Note: the PDK is modified. The flow below ran on ASAP7 with modified .lib files, in which the cells' delays, pin capacitances and power were randomly rescaled. The results are therefore not those of the original ASAP7. The other PDK files (.lef, .gds, wire RC) are unchanged.

File: src/rtl/mem_port_arbiter_if.sv
// Signal bundle between the IF/LS requesters, the shared memory port and the arbiter.
// The arbiter takes the slave view; the requester/memory environment takes the master view.
interface mem_port_arbiter_if;
  logic        if_req_valid;
  logic        if_req_ready;
  logic [31:0] if_addr;
  logic        if_rsp_valid;
  logic [31:0] if_rsp_data;

  logic        ls_req_valid;
  logic        ls_req_ready;
  logic [31:0] ls_addr;
  logic        ls_we;
  logic [31:0] ls_wdata;
  logic [3:0]  ls_be;
  logic        ls_rsp_valid;
  logic [31:0] ls_rsp_data;

  logic        mem_req_valid;
  logic        mem_req_ready;
  logic [31:0] mem_addr;
  logic        mem_we;
  logic [31:0] mem_wdata;
  logic [3:0]  mem_be;
  logic        mem_rsp_valid;
  logic [31:0] mem_rsp_data;

  logic        timeout_err;

  modport slave (
    input  if_req_valid, if_addr,
    input  ls_req_valid, ls_addr, ls_we, ls_wdata, ls_be,
    input  mem_req_ready, mem_rsp_valid, mem_rsp_data,
    output if_req_ready, if_rsp_valid, if_rsp_data,
    output ls_req_ready, ls_rsp_valid, ls_rsp_data,
    output mem_req_valid, mem_addr, mem_we, mem_wdata, mem_be,
    output timeout_err
  );

  modport master (
    output if_req_valid, if_addr,
    output ls_req_valid, ls_addr, ls_we, ls_wdata, ls_be,
    output mem_req_ready, mem_rsp_valid, mem_rsp_data,
    input  if_req_ready, if_rsp_valid, if_rsp_data,
    input  ls_req_ready, ls_rsp_valid, ls_rsp_data,
    input  mem_req_valid, mem_addr, mem_we, mem_wdata, mem_be,
    input  timeout_err
  );
endinterface

File: src/rtl/mem_port_arbiter.sv
// Shares one memory port between fetch and load/store, one transaction in flight, with a watchdog.
// Accept cycle N, mem request N+1, earliest response N+2; requesters see ready=0 until back in IDLE.
module mem_port_arbiter #(
  parameter bit          LS_PRIORITY = 1'b1,
  parameter int unsigned TIMEOUT     = 64
) (
  input  logic              clk,
  input  logic              rst_n,
  mem_port_arbiter_if.slave bus
);
  typedef enum logic [1:0] {IDLE = 2'd0, REQ = 2'd1, RESP = 2'd2} state_t;

  localparam int unsigned     WD_W     = (TIMEOUT < 2) ? 1 : $clog2(TIMEOUT);
  localparam int unsigned     WD_LIM_I = (TIMEOUT == 0) ? 0 : TIMEOUT - 1;
  localparam logic [WD_W-1:0] WD_LIM   = WD_LIM_I[WD_W-1:0];
  localparam bit              WD_ON    = (TIMEOUT != 0);

  state_t          state_q, state_d;
  logic            owner_ls_q, rr_last_ls_q;
  logic [WD_W-1:0] wd_q;
  logic            timeout_err_q;
  logic            mem_req_valid_q, mem_we_q;
  logic [31:0]     mem_addr_q, mem_wdata_q;
  logic [3:0]      mem_be_q;

  logic            grant_ls, accept, wd_fire, rsp_fire, req_abort, rsp_abort;
  logic [31:0]     rsp_data;

  // wd_fire marks the last cycle a transaction may spend in REQ+RESP.
  always_comb begin
    if (bus.if_req_valid && bus.ls_req_valid)
      grant_ls = LS_PRIORITY ? 1'b1 : ~rr_last_ls_q;
    else
      grant_ls = bus.ls_req_valid;
    accept    = (state_q == IDLE) && (bus.if_req_valid || bus.ls_req_valid);
    wd_fire   = WD_ON && (wd_q >= WD_LIM);
    req_abort = (state_q == REQ) && wd_fire && !bus.mem_req_ready;
    rsp_fire  = (state_q == RESP) && (bus.mem_rsp_valid || wd_fire);
    rsp_abort = (state_q == RESP) && wd_fire && !bus.mem_rsp_valid;
  end

  always_ff @(posedge clk or negedge rst_n) begin
    if (!rst_n) state_q <= IDLE;
    else        state_q <= state_d;
  end

  always_comb begin
    state_d = state_q;
    case (state_q)
      IDLE:    if (accept) state_d = REQ;
      REQ:     if (bus.mem_req_ready) state_d = RESP;
               else if (wd_fire)      state_d = IDLE;
      RESP:    if (rsp_fire) state_d = IDLE;
      default: state_d = IDLE;
    endcase
  end

  always_comb begin
    bus.if_req_ready = 1'b0;
    bus.ls_req_ready = 1'b0;
    bus.if_rsp_valid = 1'b0;
    bus.ls_rsp_valid = 1'b0;
    bus.if_rsp_data  = '0;
    bus.ls_rsp_data  = '0;
    rsp_data         = '0;
    if (state_q == IDLE) begin
      bus.ls_req_ready = grant_ls;
      bus.if_req_ready = bus.if_req_valid & ~grant_ls;
    end
    // A watchdog abort still completes the owner's handshake, with zero data.
    if (rsp_fire) begin
      rsp_data         = (bus.mem_rsp_valid && !mem_we_q) ? bus.mem_rsp_data : '0;
      bus.ls_rsp_valid = owner_ls_q;
      bus.if_rsp_valid = ~owner_ls_q;
      bus.ls_rsp_data  = owner_ls_q ? rsp_data : '0;
      bus.if_rsp_data  = owner_ls_q ? '0 : rsp_data;
    end
  end

  always_ff @(posedge clk or negedge rst_n) begin
    if (!rst_n) begin
      owner_ls_q      <= 1'b0;
      rr_last_ls_q    <= 1'b0;
      wd_q            <= '0;
      timeout_err_q   <= 1'b0;
      mem_req_valid_q <= 1'b0;
      mem_we_q        <= 1'b0;
      mem_addr_q      <= '0;
      mem_wdata_q     <= '0;
      mem_be_q        <= '0;
    end else begin
      if (accept) begin
        owner_ls_q      <= grant_ls;
        rr_last_ls_q    <= grant_ls;
        mem_req_valid_q <= 1'b1;
        mem_addr_q      <= grant_ls ? bus.ls_addr : bus.if_addr;
        mem_we_q        <= grant_ls & bus.ls_we;
        mem_wdata_q     <= grant_ls ? bus.ls_wdata : '0;
        mem_be_q        <= grant_ls ? bus.ls_be : 4'hF;
        wd_q            <= '0;
      end
      if ((state_q == REQ) && (bus.mem_req_ready || wd_fire))
        mem_req_valid_q <= 1'b0;
      if (((state_q == REQ) || (state_q == RESP)) && (wd_q != WD_LIM))
        wd_q <= wd_q + WD_W'(1);
      if (req_abort || rsp_abort)
        timeout_err_q <= 1'b1;
    end
  end

  assign bus.mem_req_valid = mem_req_valid_q;
  assign bus.mem_addr      = mem_addr_q;
  assign bus.mem_we        = mem_we_q;
  assign bus.mem_wdata     = mem_wdata_q;
  assign bus.mem_be        = mem_be_q;
  assign bus.timeout_err   = timeout_err_q;
endmodule

File: src/flat_wrapper.sv
// flat-port wrapper written by rule: the top's interface ports become plain ports
module mem_port_arbiter_flat 
#(
  parameter bit          LS_PRIORITY = 1'b1,
  parameter int unsigned TIMEOUT     = 64
)
  (clk, rst_n, bus_if_req_valid, bus_if_addr, bus_ls_req_valid, bus_ls_addr, bus_ls_we, bus_ls_wdata, bus_ls_be, bus_mem_req_ready, bus_mem_rsp_valid, bus_mem_rsp_data, bus_if_req_ready, bus_if_rsp_valid, bus_if_rsp_data, bus_ls_req_ready, bus_ls_rsp_valid, bus_ls_rsp_data, bus_mem_req_valid, bus_mem_addr, bus_mem_we, bus_mem_wdata, bus_mem_be, bus_timeout_err);
  mem_port_arbiter_if bus_i ();
  input  logic clk;
  input  logic rst_n;
  input wire logic [$bits(bus_i.if_req_valid)-1:0] bus_if_req_valid;
  input wire logic [$bits(bus_i.if_addr)-1:0] bus_if_addr;
  input wire logic [$bits(bus_i.ls_req_valid)-1:0] bus_ls_req_valid;
  input wire logic [$bits(bus_i.ls_addr)-1:0] bus_ls_addr;
  input wire logic [$bits(bus_i.ls_we)-1:0] bus_ls_we;
  input wire logic [$bits(bus_i.ls_wdata)-1:0] bus_ls_wdata;
  input wire logic [$bits(bus_i.ls_be)-1:0] bus_ls_be;
  input wire logic [$bits(bus_i.mem_req_ready)-1:0] bus_mem_req_ready;
  input wire logic [$bits(bus_i.mem_rsp_valid)-1:0] bus_mem_rsp_valid;
  input wire logic [$bits(bus_i.mem_rsp_data)-1:0] bus_mem_rsp_data;
  output wire logic [$bits(bus_i.if_req_ready)-1:0] bus_if_req_ready;
  output wire logic [$bits(bus_i.if_rsp_valid)-1:0] bus_if_rsp_valid;
  output wire logic [$bits(bus_i.if_rsp_data)-1:0] bus_if_rsp_data;
  output wire logic [$bits(bus_i.ls_req_ready)-1:0] bus_ls_req_ready;
  output wire logic [$bits(bus_i.ls_rsp_valid)-1:0] bus_ls_rsp_valid;
  output wire logic [$bits(bus_i.ls_rsp_data)-1:0] bus_ls_rsp_data;
  output wire logic [$bits(bus_i.mem_req_valid)-1:0] bus_mem_req_valid;
  output wire logic [$bits(bus_i.mem_addr)-1:0] bus_mem_addr;
  output wire logic [$bits(bus_i.mem_we)-1:0] bus_mem_we;
  output wire logic [$bits(bus_i.mem_wdata)-1:0] bus_mem_wdata;
  output wire logic [$bits(bus_i.mem_be)-1:0] bus_mem_be;
  output wire logic [$bits(bus_i.timeout_err)-1:0] bus_timeout_err;
  assign bus_i.if_req_valid = bus_if_req_valid;
  assign bus_i.if_addr = bus_if_addr;
  assign bus_i.ls_req_valid = bus_ls_req_valid;
  assign bus_i.ls_addr = bus_ls_addr;
  assign bus_i.ls_we = bus_ls_we;
  assign bus_i.ls_wdata = bus_ls_wdata;
  assign bus_i.ls_be = bus_ls_be;
  assign bus_i.mem_req_ready = bus_mem_req_ready;
  assign bus_i.mem_rsp_valid = bus_mem_rsp_valid;
  assign bus_i.mem_rsp_data = bus_mem_rsp_data;
  assign bus_if_req_ready = bus_i.if_req_ready;
  assign bus_if_rsp_valid = bus_i.if_rsp_valid;
  assign bus_if_rsp_data = bus_i.if_rsp_data;
  assign bus_ls_req_ready = bus_i.ls_req_ready;
  assign bus_ls_rsp_valid = bus_i.ls_rsp_valid;
  assign bus_ls_rsp_data = bus_i.ls_rsp_data;
  assign bus_mem_req_valid = bus_i.mem_req_valid;
  assign bus_mem_addr = bus_i.mem_addr;
  assign bus_mem_we = bus_i.mem_we;
  assign bus_mem_wdata = bus_i.mem_wdata;
  assign bus_mem_be = bus_i.mem_be;
  assign bus_timeout_err = bus_i.timeout_err;
  mem_port_arbiter #(.LS_PRIORITY(LS_PRIORITY), .TIMEOUT(TIMEOUT)) u_core (.clk(clk), .rst_n(rst_n), .bus(bus_i));
endmodule
File: config.mk
export PLATFORM = asap7
export DESIGN_NAME = mem_port_arbiter_flat
export DESIGN_NICKNAME = d
export VERILOG_FILES = /design/src/rtl/mem_port_arbiter_if.sv /design/src/rtl/mem_port_arbiter.sv /design/src/flat_wrapper.sv
export SDC_FILE = /design/constraint.sdc
export NUM_CORES = 1
export LEC_CHECK = 0
export BUFFER_PORTS_ARGS = -buffer_cell BUFx2_ASAP7_75t_R
export CAP_MARGIN = 20
export CORE_MARGIN = 1
export CORE_UTILIZATION = 42
export CORNER = TC
export CTS_CLUSTER_SIZE = 10
export DETAILED_ROUTE_END_ITERATION = 8
export PLACE_DENSITY = 0.85
export SLEW_MARGIN = 20
export SYNTH_ARGS = -nofsm -noshare
export SYNTH_HDL_FRONTEND = slang
export SYNTH_SLANG_ARGS = --single-unit
export TC_NLDM_LIB_FILES = /design/modified/asap7sc7p5t_AO_RVT_TT_nldm_211120.lib /design/modified/asap7sc7p5t_INVBUF_RVT_TT_nldm_220122.lib /design/modified/asap7sc7p5t_OA_RVT_TT_nldm_211120.lib /design/modified/asap7sc7p5t_SIMPLE_RVT_TT_nldm_211120.lib /design/modified/asap7sc7p5t_SEQ_RVT_TT_nldm_220123.lib
File: constraint.sdc
# times in ps, capacitances in fF
create_clock -name clk -period 460 [get_ports clk]
set_input_delay 115 -clock clk [delete_from_list [all_inputs] [get_ports clk]]
set_output_delay 115 -clock clk [all_outputs]
set_load 1 [all_outputs]
File: asap7_excerpts/config.mk
# From asap7/config.mk (excerpt)
# The design's config.mk overrides what is set with ?=.
export DONT_USE_CELLS          = *x1p*_ASAP7* *xp*_ASAP7*
export DONT_USE_CELLS          += SDF* ICG*
export MIN_ROUTING_LAYER       ?= M2
export MIN_CLK_ROUTING_LAYER   ?= M4
export MAX_ROUTING_LAYER       ?= M7
File: asap7_excerpts/tech.lef
# From asap7/lef/asap7_tech_1x_201209.lef (excerpt)
LAYER M2
  TYPE ROUTING ;
  DIRECTION HORIZONTAL ;
  WIDTH 0.018 ;
  PITCH 0.045 0.036 ;
END M2
LAYER M3
  TYPE ROUTING ;
  DIRECTION VERTICAL ;
  PITCH 0.036 ;
  WIDTH 0.018 ;
END M3
LAYER M4
  TYPE ROUTING ;
  DIRECTION HORIZONTAL ;
  PITCH 0.048 ;
  WIDTH 0.024 ;
END M4
LAYER M5
  TYPE ROUTING ;
  DIRECTION VERTICAL ;
  PITCH 0.048 ;
  WIDTH 0.024 ;
END M5
LAYER M6
  TYPE ROUTING ;
  DIRECTION HORIZONTAL ;
  PITCH 0.064 ;
  WIDTH 0.032 ;
END M6
LAYER M7
  TYPE ROUTING ;
  DIRECTION VERTICAL ;
  PITCH 0.064 ;
  WIDTH 0.032 ;
  TYPE ROUTING ;
  DIRECTION VERTICAL ;
END M7
# From asap7/lef/asap7sc7p5t_28_R_1x_220121a.lef (excerpt)
SITE asap7sc7p5t
  CLASS CORE ;
  SIZE 0.054 BY 0.270 ;
END asap7sc7p5t
File: asap7_excerpts/setRC.tcl
# From asap7/setRC.tcl (excerpt)
# kohm/um and fF/um, for estimates until the routed wires are extracted.
set_layer_rc -layer M2 -resistance 4.62311E-02 -capacitance 1.84542E-01
set_layer_rc -layer M3 -resistance 3.63251E-02 -capacitance 1.53955E-01
set_layer_rc -layer M4 -resistance 2.03083E-02 -capacitance 1.89434E-01
set_layer_rc -layer M5 -resistance 1.93005E-02 -capacitance 1.71593E-01
set_layer_rc -layer M6 -resistance 1.18619E-02 -capacitance 1.76146E-01
set_layer_rc -layer M7 -resistance 1.25311E-02 -capacitance 1.47030E-01
set_wire_rc -signal -resistance 3.23151E-02 -capacitance 1.73323E-01
set_wire_rc -clock -resistance 5.13971E-02 -capacitance 1.44549E-01
File: asap7_excerpts/modified/cells.lib
/* modified .lib (not the original values) */
/* An excerpt, not the whole library; the values are the modified ones that the flow read. Cells:
   for some kinds of gate, the type with the most total area after synthesis. Some cells of the
   worst setup path after layout are included. Some of that path's arcs have their delay table, with
   only the index points near the path's slews and loads. Further tables are examples, with their
   first few index points only. Units and nominal conditions, the same in each file, are given once.
   Everything else is left out. */
/* /design/modified/asap7sc7p5t_AO_RVT_TT_nldm_211120.lib (modified) */
library (asap7sc7p5t_AO_RVT_TT_nldm_211120) {
  delay_model : table_lookup;
  capacitive_load_unit (1,ff);
  leakage_power_unit : "1pW";
  time_unit : "1ps";
  voltage_unit : "1V";
  nom_voltage : 0.7;
  lu_table_template (delay_template_7x7_x1) {
    variable_1 : input_net_transition;
    variable_2 : total_output_net_capacitance;
  }
  cell (AO32x1_ASAP7_75t_R) {
    area : 0.11664;
    leakage_power () {
      value : 183.18;
    }
    pin (Y) {
      direction : output;
      function : "(A1 * A2 * A3) + (B1 * B2)";
      max_capacitance : 46.08;
      timing () {
        related_pin : "A1";
        timing_sense : positive_unate;
        timing_type : combinational;
        cell_rise (delay_template_7x7_x1) {
          index_1 ("5, 10, 20");
          index_2 ("0.72, 1.44");
          values ( \
            "33.2994, 38.8222", \
            "35.2455, 40.8491", \
            "39.8624, 45.4511" \
          );
        }
      }
    }
    pin (A1) {
      direction : input;
      capacitance : 0.567711;
    }
    pin (A2) {
      direction : input;
      capacitance : 0.471065;
    }
    pin (A3) {
      direction : input;
      capacitance : 0.52582;
    }
    pin (B1) {
      direction : input;
      capacitance : 0.500648;
    }
    pin (B2) {
      direction : input;
      capacitance : 0.45328;
    }
  }
}
/* /design/modified/asap7sc7p5t_INVBUF_RVT_TT_nldm_220122.lib (modified) */
library (asap7sc7p5t_INVBUF_RVT_TT_nldm_211120) {
  lu_table_template (delay_template_7x7_x1) {
    variable_1 : input_net_transition;
    variable_2 : total_output_net_capacitance;
  }
  power_lut_template (power_template_7x7_x1) {
    variable_1 : input_transition_time;
    variable_2 : total_output_net_capacitance;
  }
  cell (BUFx2_ASAP7_75t_R) {
    area : 0.0729;
    leakage_power () {
      value : 173.261;
    }
    pin (Y) {
      direction : output;
      function : "A";
      max_capacitance : 92.16;
    }
    pin (A) {
      direction : input;
      capacitance : 0.625106;
    }
  }
  cell (BUFx4f_ASAP7_75t_R) {
    area : 0.11664;
    pin (Y) {
      direction : output;
      function : "A";
      max_capacitance : 184.32;
      timing () {
        related_pin : "A";
        timing_sense : positive_unate;
        timing_type : combinational;
        cell_rise (delay_template_7x7_x1) {
          index_1 ("20, 40");
          index_2 ("5.76, 11.52");
          values ( \
            "26.4637, 32.897", \
            "32.0392, 38.5545" \
          );
        }
      }
    }
    pin (A) {
      direction : input;
      capacitance : 1.1749;
    }
  }
  cell (INVx1_ASAP7_75t_R) {
    area : 0.04374;
    leakage_power () {
      value : 141.71;
    }
    pin (Y) {
      direction : output;
      function : "!A";
      max_capacitance : 46.08;
      internal_power () {
        related_pin : "A";
        rise_power (power_template_7x7_x1) {
          index_1 ("5, 10, 20");
          index_2 ("0.72, 1.44, 2.88");
          values ( \
            "0.14346, 0.147213, 0.149749", \
            "0.13716, 0.140701, 0.141785", \
            "0.134951, 0.137189, 0.141639" \
          );
        }
      }
    }
    pin (A) {
      direction : input;
      capacitance : 0.657124;
    }
  }
  cell (INVx3_ASAP7_75t_R) {
    area : 0.0729;
    pin (Y) {
      direction : output;
      function : "!A";
      max_capacitance : 92.16;
      timing () {
        related_pin : "A";
        timing_sense : negative_unate;
        timing_type : combinational;
        cell_rise (delay_template_7x7_x1) {
          index_1 ("20, 40");
          index_2 ("1.44, 2.88");
          values ( \
            "16.6664, 21.5686", \
            "22.1806, 29.2111" \
          );
        }
      }
    }
    pin (A) {
      direction : input;
      capacitance : 1.87287;
    }
  }
}
/* /design/modified/asap7sc7p5t_OA_RVT_TT_nldm_211120.lib (modified) */
library (asap7sc7p5t_OA_RVT_TT_nldm_211120) {
  lu_table_template (delay_template_7x7_x1) {
    variable_1 : input_net_transition;
    variable_2 : total_output_net_capacitance;
  }
  cell (OA211x2_ASAP7_75t_R) {
    area : 0.11664;
    leakage_power () {
      value : 301.047;
    }
    pin (Y) {
      direction : output;
      function : "(A1 * B * C) + (A2 * B * C)";
      max_capacitance : 92.16;
      timing () {
        related_pin : "A1";
        timing_sense : positive_unate;
        timing_type : combinational;
        cell_rise (delay_template_7x7_x1) {
          index_1 ("5, 10, 20");
          index_2 ("1.44, 2.88, 5.76");
          values ( \
            "48.712, 56.4643, 69.4075", \
            "51.321, 59.083, 72.0109", \
            "57.052, 64.786, 77.6757" \
          );
        }
      }
    }
    pin (A1) {
      direction : input;
      capacitance : 0.663805;
    }
    pin (A2) {
      direction : input;
      capacitance : 0.702995;
    }
    pin (B) {
      direction : input;
      capacitance : 0.535584;
    }
    pin (C) {
      direction : input;
      capacitance : 0.550057;
    }
  }
}
/* /design/modified/asap7sc7p5t_SIMPLE_RVT_TT_nldm_211120.lib (modified) */
library (asap7sc7p5t_SIMPLE_RVT_TT_nldm_211120) {
  lu_table_template (delay_template_7x7_x1) {
    variable_1 : input_net_transition;
    variable_2 : total_output_net_capacitance;
  }
  power_lut_template (power_template_7x7_x1) {
    variable_1 : input_transition_time;
    variable_2 : total_output_net_capacitance;
  }
  cell (AND2x4_ASAP7_75t_R) {
    area : 0.1458;
    pin (Y) {
      direction : output;
      function : "(A * B)";
      max_capacitance : 184.32;
      timing () {
        related_pin : "A";
        timing_sense : positive_unate;
        timing_type : combinational;
        cell_rise (delay_template_7x7_x1) {
          index_1 ("20, 40");
          index_2 ("2.88, 5.76, 11.52");
          values ( \
            "42.8252, 49.6386, 61.5784", \
            "49.9187, 56.9464, 69.0036" \
          );
        }
      }
    }
    pin (A) {
      direction : input;
      capacitance : 1.08419;
    }
    pin (B) {
      direction : input;
      capacitance : 1.0456;
    }
  }
  cell (AND3x1_ASAP7_75t_R) {
    area : 0.08748;
    leakage_power () {
      value : 258.953;
    }
    pin (Y) {
      direction : output;
      function : "(A * B * C)";
      max_capacitance : 46.08;
      internal_power () {
        related_pin : "C";
        rise_power (power_template_7x7_x1) {
          index_1 ("5, 10, 20");
          index_2 ("0.72, 1.44");
          values ( \
            "0.166339, 0.173595", \
            "0.160869, 0.167793", \
            "0.152805, 0.159087" \
          );
        }
      }
    }
    pin (A) {
      direction : input;
      capacitance : 0.62514;
    }
    pin (B) {
      direction : input;
      capacitance : 0.586196;
    }
    pin (C) {
      direction : input;
      capacitance : 0.585427;
    }
  }
  cell (AND3x4_ASAP7_75t_R) {
    area : 0.20412;
    pin (Y) {
      direction : output;
      function : "(A * B * C)";
      max_capacitance : 184.32;
      timing () {
        related_pin : "C";
        timing_sense : positive_unate;
        timing_type : combinational;
        cell_rise (delay_template_7x7_x1) {
          index_1 ("20, 40");
          index_2 ("2.88, 5.76");
          values ( \
            "59.3036, 67.3179", \
            "65.6458, 73.721" \
          );
        }
      }
    }
    pin (A) {
      direction : input;
      capacitance : 1.05461;
    }
    pin (B) {
      direction : input;
      capacitance : 1.01001;
    }
    pin (C) {
      direction : input;
      capacitance : 1.04388;
    }
  }
  cell (NAND2x1_ASAP7_75t_R) {
    area : 0.08748;
    leakage_power () {
      value : 218.965;
    }
    pin (Y) {
      direction : output;
      function : "(!A) + (!B)";
      max_capacitance : 46.08;
      timing () {
        related_pin : "A";
        timing_sense : negative_unate;
        timing_type : combinational;
        cell_rise (delay_template_7x7_x1) {
          index_1 ("5, 10, 20");
          index_2 ("0.72, 1.44");
          values ( \
            "10.9997, 14.1418", \
            "12.818, 16.0632", \
            "16.6957, 19.8798" \
          );
        }
      }
    }
    pin (A) {
      direction : input;
      capacitance : 1.29714;
    }
    pin (B) {
      direction : input;
      capacitance : 1.29733;
    }
  }
  cell (NOR2x1_ASAP7_75t_R) {
    area : 0.08748;
    leakage_power () {
      value : 123.094;
    }
    pin (Y) {
      direction : output;
      function : "(!A * !B)";
      max_capacitance : 46.08;
      timing () {
        related_pin : "A";
        timing_sense : negative_unate;
        timing_type : combinational;
        cell_rise (delay_template_7x7_x1) {
          index_1 ("5, 10");
          index_2 ("0.72, 1.44");
          values ( \
            "15.4786, 20.1577", \
            "17.9862, 22.7023" \
          );
        }
      }
    }
    pin (A) {
      direction : input;
      capacitance : 1.3218;
    }
    pin (B) {
      direction : input;
      capacitance : 1.34268;
    }
  }
  cell (OR3x1_ASAP7_75t_R) {
    area : 0.08748;
    leakage_power () {
      value : 157.071;
    }
    pin (Y) {
      direction : output;
      function : "(A) + (B) + (C)";
      max_capacitance : 46.08;
      timing () {
        related_pin : "A";
        timing_sense : positive_unate;
        timing_type : combinational;
        cell_rise (delay_template_7x7_x1) {
          index_1 ("5, 10, 20");
          index_2 ("0.72, 1.44");
          values ( \
            "18.6266, 22.911", \
            "20.9726, 25.2489", \
            "24.9976, 29.2842" \
          );
        }
      }
    }
    pin (A) {
      direction : input;
      capacitance : 0.774877;
    }
    pin (B) {
      direction : input;
      capacitance : 0.724511;
    }
    pin (C) {
      direction : input;
      capacitance : 0.724886;
    }
  }
  cell (TIEHIx1_ASAP7_75t_R) {
    area : 0.04374;
    leakage_power () {
      value : 1.9115;
    }
    pin (H) {
      direction : output;
      function : "1";
    }
  }
  cell (XNOR2x2_ASAP7_75t_R) {
    area : 0.16038;
    leakage_power () {
      value : 340.613;
    }
    pin (Y) {
      direction : output;
      function : "(A * B) + (!A * !B)";
      max_capacitance : 92.16;
      timing () {
        related_pin : "A";
        timing_sense : positive_unate;
        timing_type : combinational;
        when : "B";
        cell_rise (delay_template_7x7_x1) {
          index_1 ("5, 10, 20");
          index_2 ("1.44, 2.88, 5.76");
          values ( \
            "25.2488, 29.5099, 36.8276", \
            "26.5801, 30.8406, 38.1598", \
            "29.1722, 33.4186, 40.7105" \
          );
        }
      }
    }
    pin (A) {
      direction : input;
      capacitance : 1.31308;
    }
    pin (B) {
      direction : input;
      capacitance : 1.26947;
    }
  }
}
/* /design/modified/asap7sc7p5t_SEQ_RVT_TT_nldm_220123.lib (modified) */
library (asap7sc7p5t_SEQ_RVT_TT_nldm_220123) {
  lu_table_template (delay_template_7x7) {
    variable_1 : input_net_transition;
    variable_2 : total_output_net_capacitance;
  }
  power_lut_template (passive_power_template_7x1) {
    variable_1 : input_transition_time;
  }
  cell (DFFASRHQNx1_ASAP7_75t_R) {
    area : 0.37908;
    leakage_power () {
      value : 412.634;
    }
    pin (QN) {
      direction : output;
      function : "IQN";
      max_capacitance : 46.08;
      timing () {
        related_pin : "CLK";
        timing_sense : non_unate;
        timing_type : rising_edge;
        cell_fall (delay_template_7x7) {
          index_1 ("20, 40, 80");
          index_2 ("1.44, 2.88, 5.76");
          values ( \
            "66.3777, 75.9215, 90.0246", \
            "72.326, 81.8726, 95.9799", \
            "80.9551, 90.5044, 104.616" \
          );
        }
      }
    }
    pin (CLK) {
      direction : input;
      capacitance : 0.435125;
      internal_power () {
        when : "(!D * !RESETN * !SETN * !QN)";
        rise_power (passive_power_template_7x1) {
          index_1 ("5, 10, 20");
          values ( \
            "0.526018, 0.520293, 0.510679" \
          );
        }
      }
    }
    pin (D) {
      direction : input;
      capacitance : 0.527978;
    }
    pin (RESETN) {
      direction : input;
      capacitance : 0.695403;
    }
    pin (SETN) {
      direction : input;
      capacitance : 1.01468;
    }
    ff (IQN,IQNN) {
      clear : "!SETN";
      clocked_on : "CLK";
      next_state : "!D";
      preset : "!RESETN";
    }
  }
}
Results with the modified .lib:
Word level (Yosys, flattened, before mapping)
Cells that the tools add are included.
- flip-flop bits (word level): 80
- bits of input ports: 139
- output and inout port bits: 139
- word-level logic and storage cells: 65
- add/subtract/negate cells: 1
- order comparisons: 1
- equal/unequal tests: 6
- multiplexer cells: 22
- bitwise gates (word level): 4
- reduce and logical (&&, ||, !) cells: 22
- operator list (kind ; number):
    32-bit 2-to-1 mux ; 7
    6-bit 2-to-1 mux ; 2
    1-bit logical AND ; 10
    2-bit 2-to-1 mux ; 4
    1-bit 2-to-1 mux ; 7
    6-bit by 1-bit adder with 6-bit output, second input constant ; 1
    6-bit >= comparator, second input constant ; 1
    6-bit inequality test, second input constant ; 1
    2-bit one-hot mux with 3 select lines ; 1
    1-bit logical OR ; 5
    4-bit 2-to-1 mux ; 1
    2-bit by 1-bit inequality test with 1-bit output, second input constant ; 2
    2-bit nonzero test ; 2
    1-bit logical NOT ; 3
    3-bit by 2-bit inequality test with 1-bit output, second input constant ; 1
    3-bit AND reduction ; 1
    1-bit AND ; 2
    2-bit by 1-bit == test with 1-bit output, second input constant ; 1
    2-bit == test, second input constant ; 1
    2-bit logical NOT ; 1
    1-bit inverter ; 2

Depth between registers and ports, before layout
- word-level depth: 5
- mapped depth: 7
- gate-level depth less buffers: 4

Least setup slack after synthesis
Ideal clock, no wire load.
- path type: reg-to-output
- from: register u_core.state_q[1]
- to: output bus_if_rsp_data[10]
- arrival time: 348.1 ps
- required time: 345.0 ps
- setup slack: -3.1 ps
- cell stages (with the launch flop): 6
- path buffers: 1
- path through: DFFASRHQNx1 > INVx3 > AND2x2 > AND3x2 > BUFx3 > AND3x1
- word-level cells in the longest chain between the ends: 3
- ends and longest elaborated chain (element ; line ; source):
    start, declared ; mem_port_arbiter.sv:18 ; state_t state_q, state_d;
    start signal, assigned ; mem_port_arbiter.sv:44 ; else state_q <= state_d;
    2-bit == test ; mem_port_arbiter.sv:38 ; rsp_fire = (state_q == RESP) && (bus.mem_rsp_valid || wd_fire);
    1-bit logical AND ; mem_port_arbiter.sv:38 ;
    32-bit 2-to-1 mux ; mem_port_arbiter.sv:71 ; if (rsp_fire) begin
    end, declared ; flat_wrapper.sv:23 ; output wire logic [$bits(bus_i.if_rsp_data)-1:0] bus_if_rsp_data;
No other way between the ends.

Worst setup path after layout
- from: register u_core.state_q[1]
- to: output bus_if_rsp_data[15]
The elaborated chain is that of the path after synthesis.

The excerpt's cells in the synthesized netlist
- instances and area (cell type ; number ; total area (µm²)):
    DFFASRHQNx1 ; 80 ; 30.326
    AND3x1 ; 68 ; 5.949
    INVx1 ; 110 ; 4.811
    AO32x1 ; 35 ; 4.082
    OA211x2 ; 32 ; 3.732
    NAND2x1 ; 36 ; 3.149
    BUFx2 ; 26 ; 1.895
    OR3x1 ; 4 ; 0.350
    NOR2x1 ; 3 ; 0.262
    XNOR2x2 ; 1 ; 0.160
    AND2x4 ; 1 ; 0.146
    BUFx4f ; 1 ; 0.117
    INVx3 ; 1 ; 0.073
    TIEHIx1 ; 1 ; 0.044
    other types (14) ; 79 ; 8.894
    total ; 478 ; 63.992

Slew, load and delay along the final worst setup path
With extracted wires. A load is pins plus wire; the timer also models wire resistance, so a delay can differ from the table's value at that load.
- path type: reg-to-output
- clock arrival at the launching flip-flop: 69.2 ps
- arc by arc (cell type ; arc ; edges ; wire delay to the input (ps) ; slew at the input (ps) ; fanout ; load capacitance (fF) ; cell delay (ps)):
    DFFASRHQNx1 ; CLK -> QN ; rise -> fall ; 0.0 ; 26.4 ; 2 ; 2.71 ; 76.6
    INVx3 ; A -> Y ; fall -> rise ; 0.2 ; 39.2 ; 2 ; 2.05 ; 24.9
    AND2x4 ; A -> Y ; rise -> rise ; 0.1 ; 28.0 ; 3 ; 3.03 ; 46.0
    AND3x4 ; C -> Y ; rise -> rise ; 0.2 ; 23.5 ; 3 ; 4.32 ; 64.3
    BUFx4f ; A -> Y ; rise -> rise ; 0.3 ; 35.5 ; 11 ; 8.50 ; 33.7
    AND3x1 ; C -> Y ; rise -> rise ; 0.3 ; 25.4 ; 1 ; 0.76 ; 51.3
    BUFx2 ; A -> Y ; rise -> rise ; 0.1 ; 27.2 ; 1 ; 1.33 ; 25.6
- arrival time: 392.8 ps
- required time: 345.0 ps
- setup slack: -47.8 ps

Results with the modified .lib:
==> metrics.txt <==
status complete, but fails checks; failing checks setup timing; Syn-to-layout area delta 44.5%; Final ANT Viol Nets 0; fraction of layout cells with a size suffix above 1 0.449; Synthesis Warnings 1; grt total ovfl 0; slowest stage delay, CP 77 ps; WL M4 301 µm; final wirelength 1750 µm; Root Buffer Master BUFx4; CTS Buf Count 9; register area share after synthesis 0.474; Wirelength per Cell 1.89 µm; full die area 206 µm²; M3 wire len 765 µm; final hold slack 65.5 ps; Post-Synthesis Cell Area 64.0 µm²; n_diodes 0; vias 5859; core outline area 150 µm²; layout net count 973; worst slack at placement 15.5 ps; CTS sink cnt 80; setup slack after layout -47.8 ps; Iter 0 DRT Violations 213; multi-input logic area 25.6 µm²; CP cell instances INVx3 > AND2x4 > AND3x4 > BUFx4f > AND3x1 > BUFx2; Seq. cell area 30.3 µm²; area share of the largest cell type after synthesis 0.474; Worst R2R Path Depth 6; Avg Vias per Cell 6.31; Mapped Cells 478; top cells by area, synth DFFASRHQNx1 47%, AND3x1 9.3%, INVx1 7.5%, AO32x1 6.4%, AOI21x1 6.2%; Crit Reg-Reg Endpoint u_core.bus.mem_addr[31]$_DFFE_PN0P_; vias in the first global route 5439; most frequent cells in the layout 238 x BUFx2, 109 x INVx1, 80 x DFFASRHQNx1, 80 x TIEHIx1, 68 x AND3x1; fmax 1970 MHz; synth unique cells 28; number of port buffers 277; GRT M3 Usage 0.182; R2R Setup Slk 29 ps; slew of the pin with the lowest slew margin 158 ps; power per cell area 16100 nW/µm²; relative slew slack 0.506; Die Wd 14.3 µm; post-synthesis average cell area 0.134 µm²; Slew Limit Fails 0; Final Critical Period 508 ps; Hold Violations, Final 0; Detail Placement HPWL 1380 µm; Worst R2R Start u_core.state_q[0]$_DFFE_PN0P_; largest net degree at the start of global routing 56; gpl congestion 0.586; effective utilization at floorplan 0.428; GRT busiest layer M2; setup violators final 66; GRT Resource Usage Total 0.101; cell taking the most area after synthesis DFFASRHQNx1; Die Y 14.3 µm; Worst EP required 345 ps; CTS Hold Bufs 0; CTS tree built; worst-path fanout max 11; M4 usage 0.0742; most common cell after layout, fill and taps aside BUFx2; row count 45; htree depth 3; WL M2 581 µm; startpoint types register; CP endpoint kind output port; first-pass GRT wire length 2720 µm; CP Data Arrival Time 393 ps; max_cap viols 0; grt M2 use 0.210; boundary pin count 278; Longest Clk Path Bufs 2; Worst Clk Skew 4.17 ps; Skew-Pair Late Insertion Delay 69 ps; #FFs+latches synth 80; DR DRC count 0; DR pass1 iterations 4; Leakage 114 nW; Final Cycle Share 1.10; fill count 792; VDD IR-drop max 0.00414 V; Slowest-stage cell, CP DFFASRHQNx1; WS Path Type reg -> out; min-delay worst type in -> async; RSZ-0062 raised after global routing true; Clock transition at path regs 27 ps
per-layer routing:
metal	part of all wire	vias up
M7	0	-
M6	0.0011	0
M1	-	2224
M5	0.057	2
M3	0.44	516
M2	0.33	3008
M4	0.17	109
sequential cells by signal (all words and copies together) (netlist names):
name,flops
u_core.bus.mem_req_valid,1
u_core.bus.mem_addr,32
u_core.bus.mem_wdata,32
u_core.owner_ls_q,1
u_core.bus.mem_we,1
u_core.wd_q,6
u_core.state_q,2
u_core.bus.timeout_err,1
u_core.bus.mem_be,4
cells in the mapped netlist (all sizes together):
master	count
OAI21	7
OR3	4
OA22	4
DFFASRHQN	80
AND2	3
NOR2	3
OA21	6
XNOR2	1
INV	111
AO21	4
OA211	32
AO22	1
XOR2	1
AOI21	34
TIEHI	1
AND3	70
OR4	1
OR2	3
BUF	40
NAND2	36
AO32	35
OAI22	1
critical path, delay by kind of cell (launching register included):
kind	cells	cell delay [ps]
buffers and inverters	3	84
DFF	1	77
and+or+nand+nor	3	162
where the power goes:
part           leakage [nW]  switching [mW]  internal, mW  total [mW]
sequential             19.9          0.0576         0.653       0.710
combinational          91.5           0.296         0.351       0.647
clock                  3.06          0.0738        0.0572       0.131
layout make-up:
cell class	count	share of cell area
tie	80	0.0379
tap	90	0.0284
multi-input combinational	246	0.277
timing repair buffer	306	0.260
inverter	111	0.0533
sequential	80	0.328
clock inverter	6	0.00568
clock buffer	9	0.00994
logic make-up after synthesis:
group                     count (synthesis)  synth area share
DFF                                      80             0.474
buffers and inverters                   151             0.129
AOI/OAI and AO/OA                       124             0.225
and+or+nand+nor                         120             0.166
other                                     1          0.000684
xor gates and xnor gates                  2           0.00501
worst max-delay path by stage:
stage                                        startpoint  slack [ps]                                  end  cells after the start
after floorplan           u_core.state_q[1]$_DFFE_PN0P_           7                  bus_if_rsp_data[10]                      5
after global routing      u_core.state_q[1]$_DFFE_PN0P_         -62                  bus_if_rsp_data[16]                      6
final                     u_core.state_q[1]$_DFFE_PN0P_         -48                  bus_if_rsp_data[15]                      6
after detailed placement               bus_ls_req_valid          15  u_core.bus.mem_addr[31]$_DFFE_PN0P_                      5
after global placement                 bus_ls_req_valid          15  u_core.bus.mem_addr[31]$_DFFE_PN0P_                      5
after CTS                 u_core.state_q[1]$_DFFE_PN0P_         -49                  bus_if_rsp_data[21]                      6
timing repair:
item                                    CTS  global route
cloned                                    2             0
endpoints found under the setup margin   66            66
setup buffers                             4             3
gates resized for setup                  32            15
pin swaps                                 4             1
through the flow:
| step | cells | setup TNS (ps) | utilization | instance area, µm² | total power [mW] |
|---|---|---|---|---|---|
| after floorplan | 557 | 0 | - | 67.5 | 1.15 |
| after global placement | 904 | 0 | 0.597 | 89.3 | 1.34 |
| after detailed placement | 904 | 0 | 0.597 | 89.3 | 1.35 |
| after CTS | 925 | -2788 | 0.615 | 92.0 | 1.49 |
| after global routing | 928 | -3641 | 0.618 | 92.4 | 1.53 |
| final | 928 | -2718 | 0.618 | 92.4 | 1.49 |
Power figures use the tool's default switching activity.
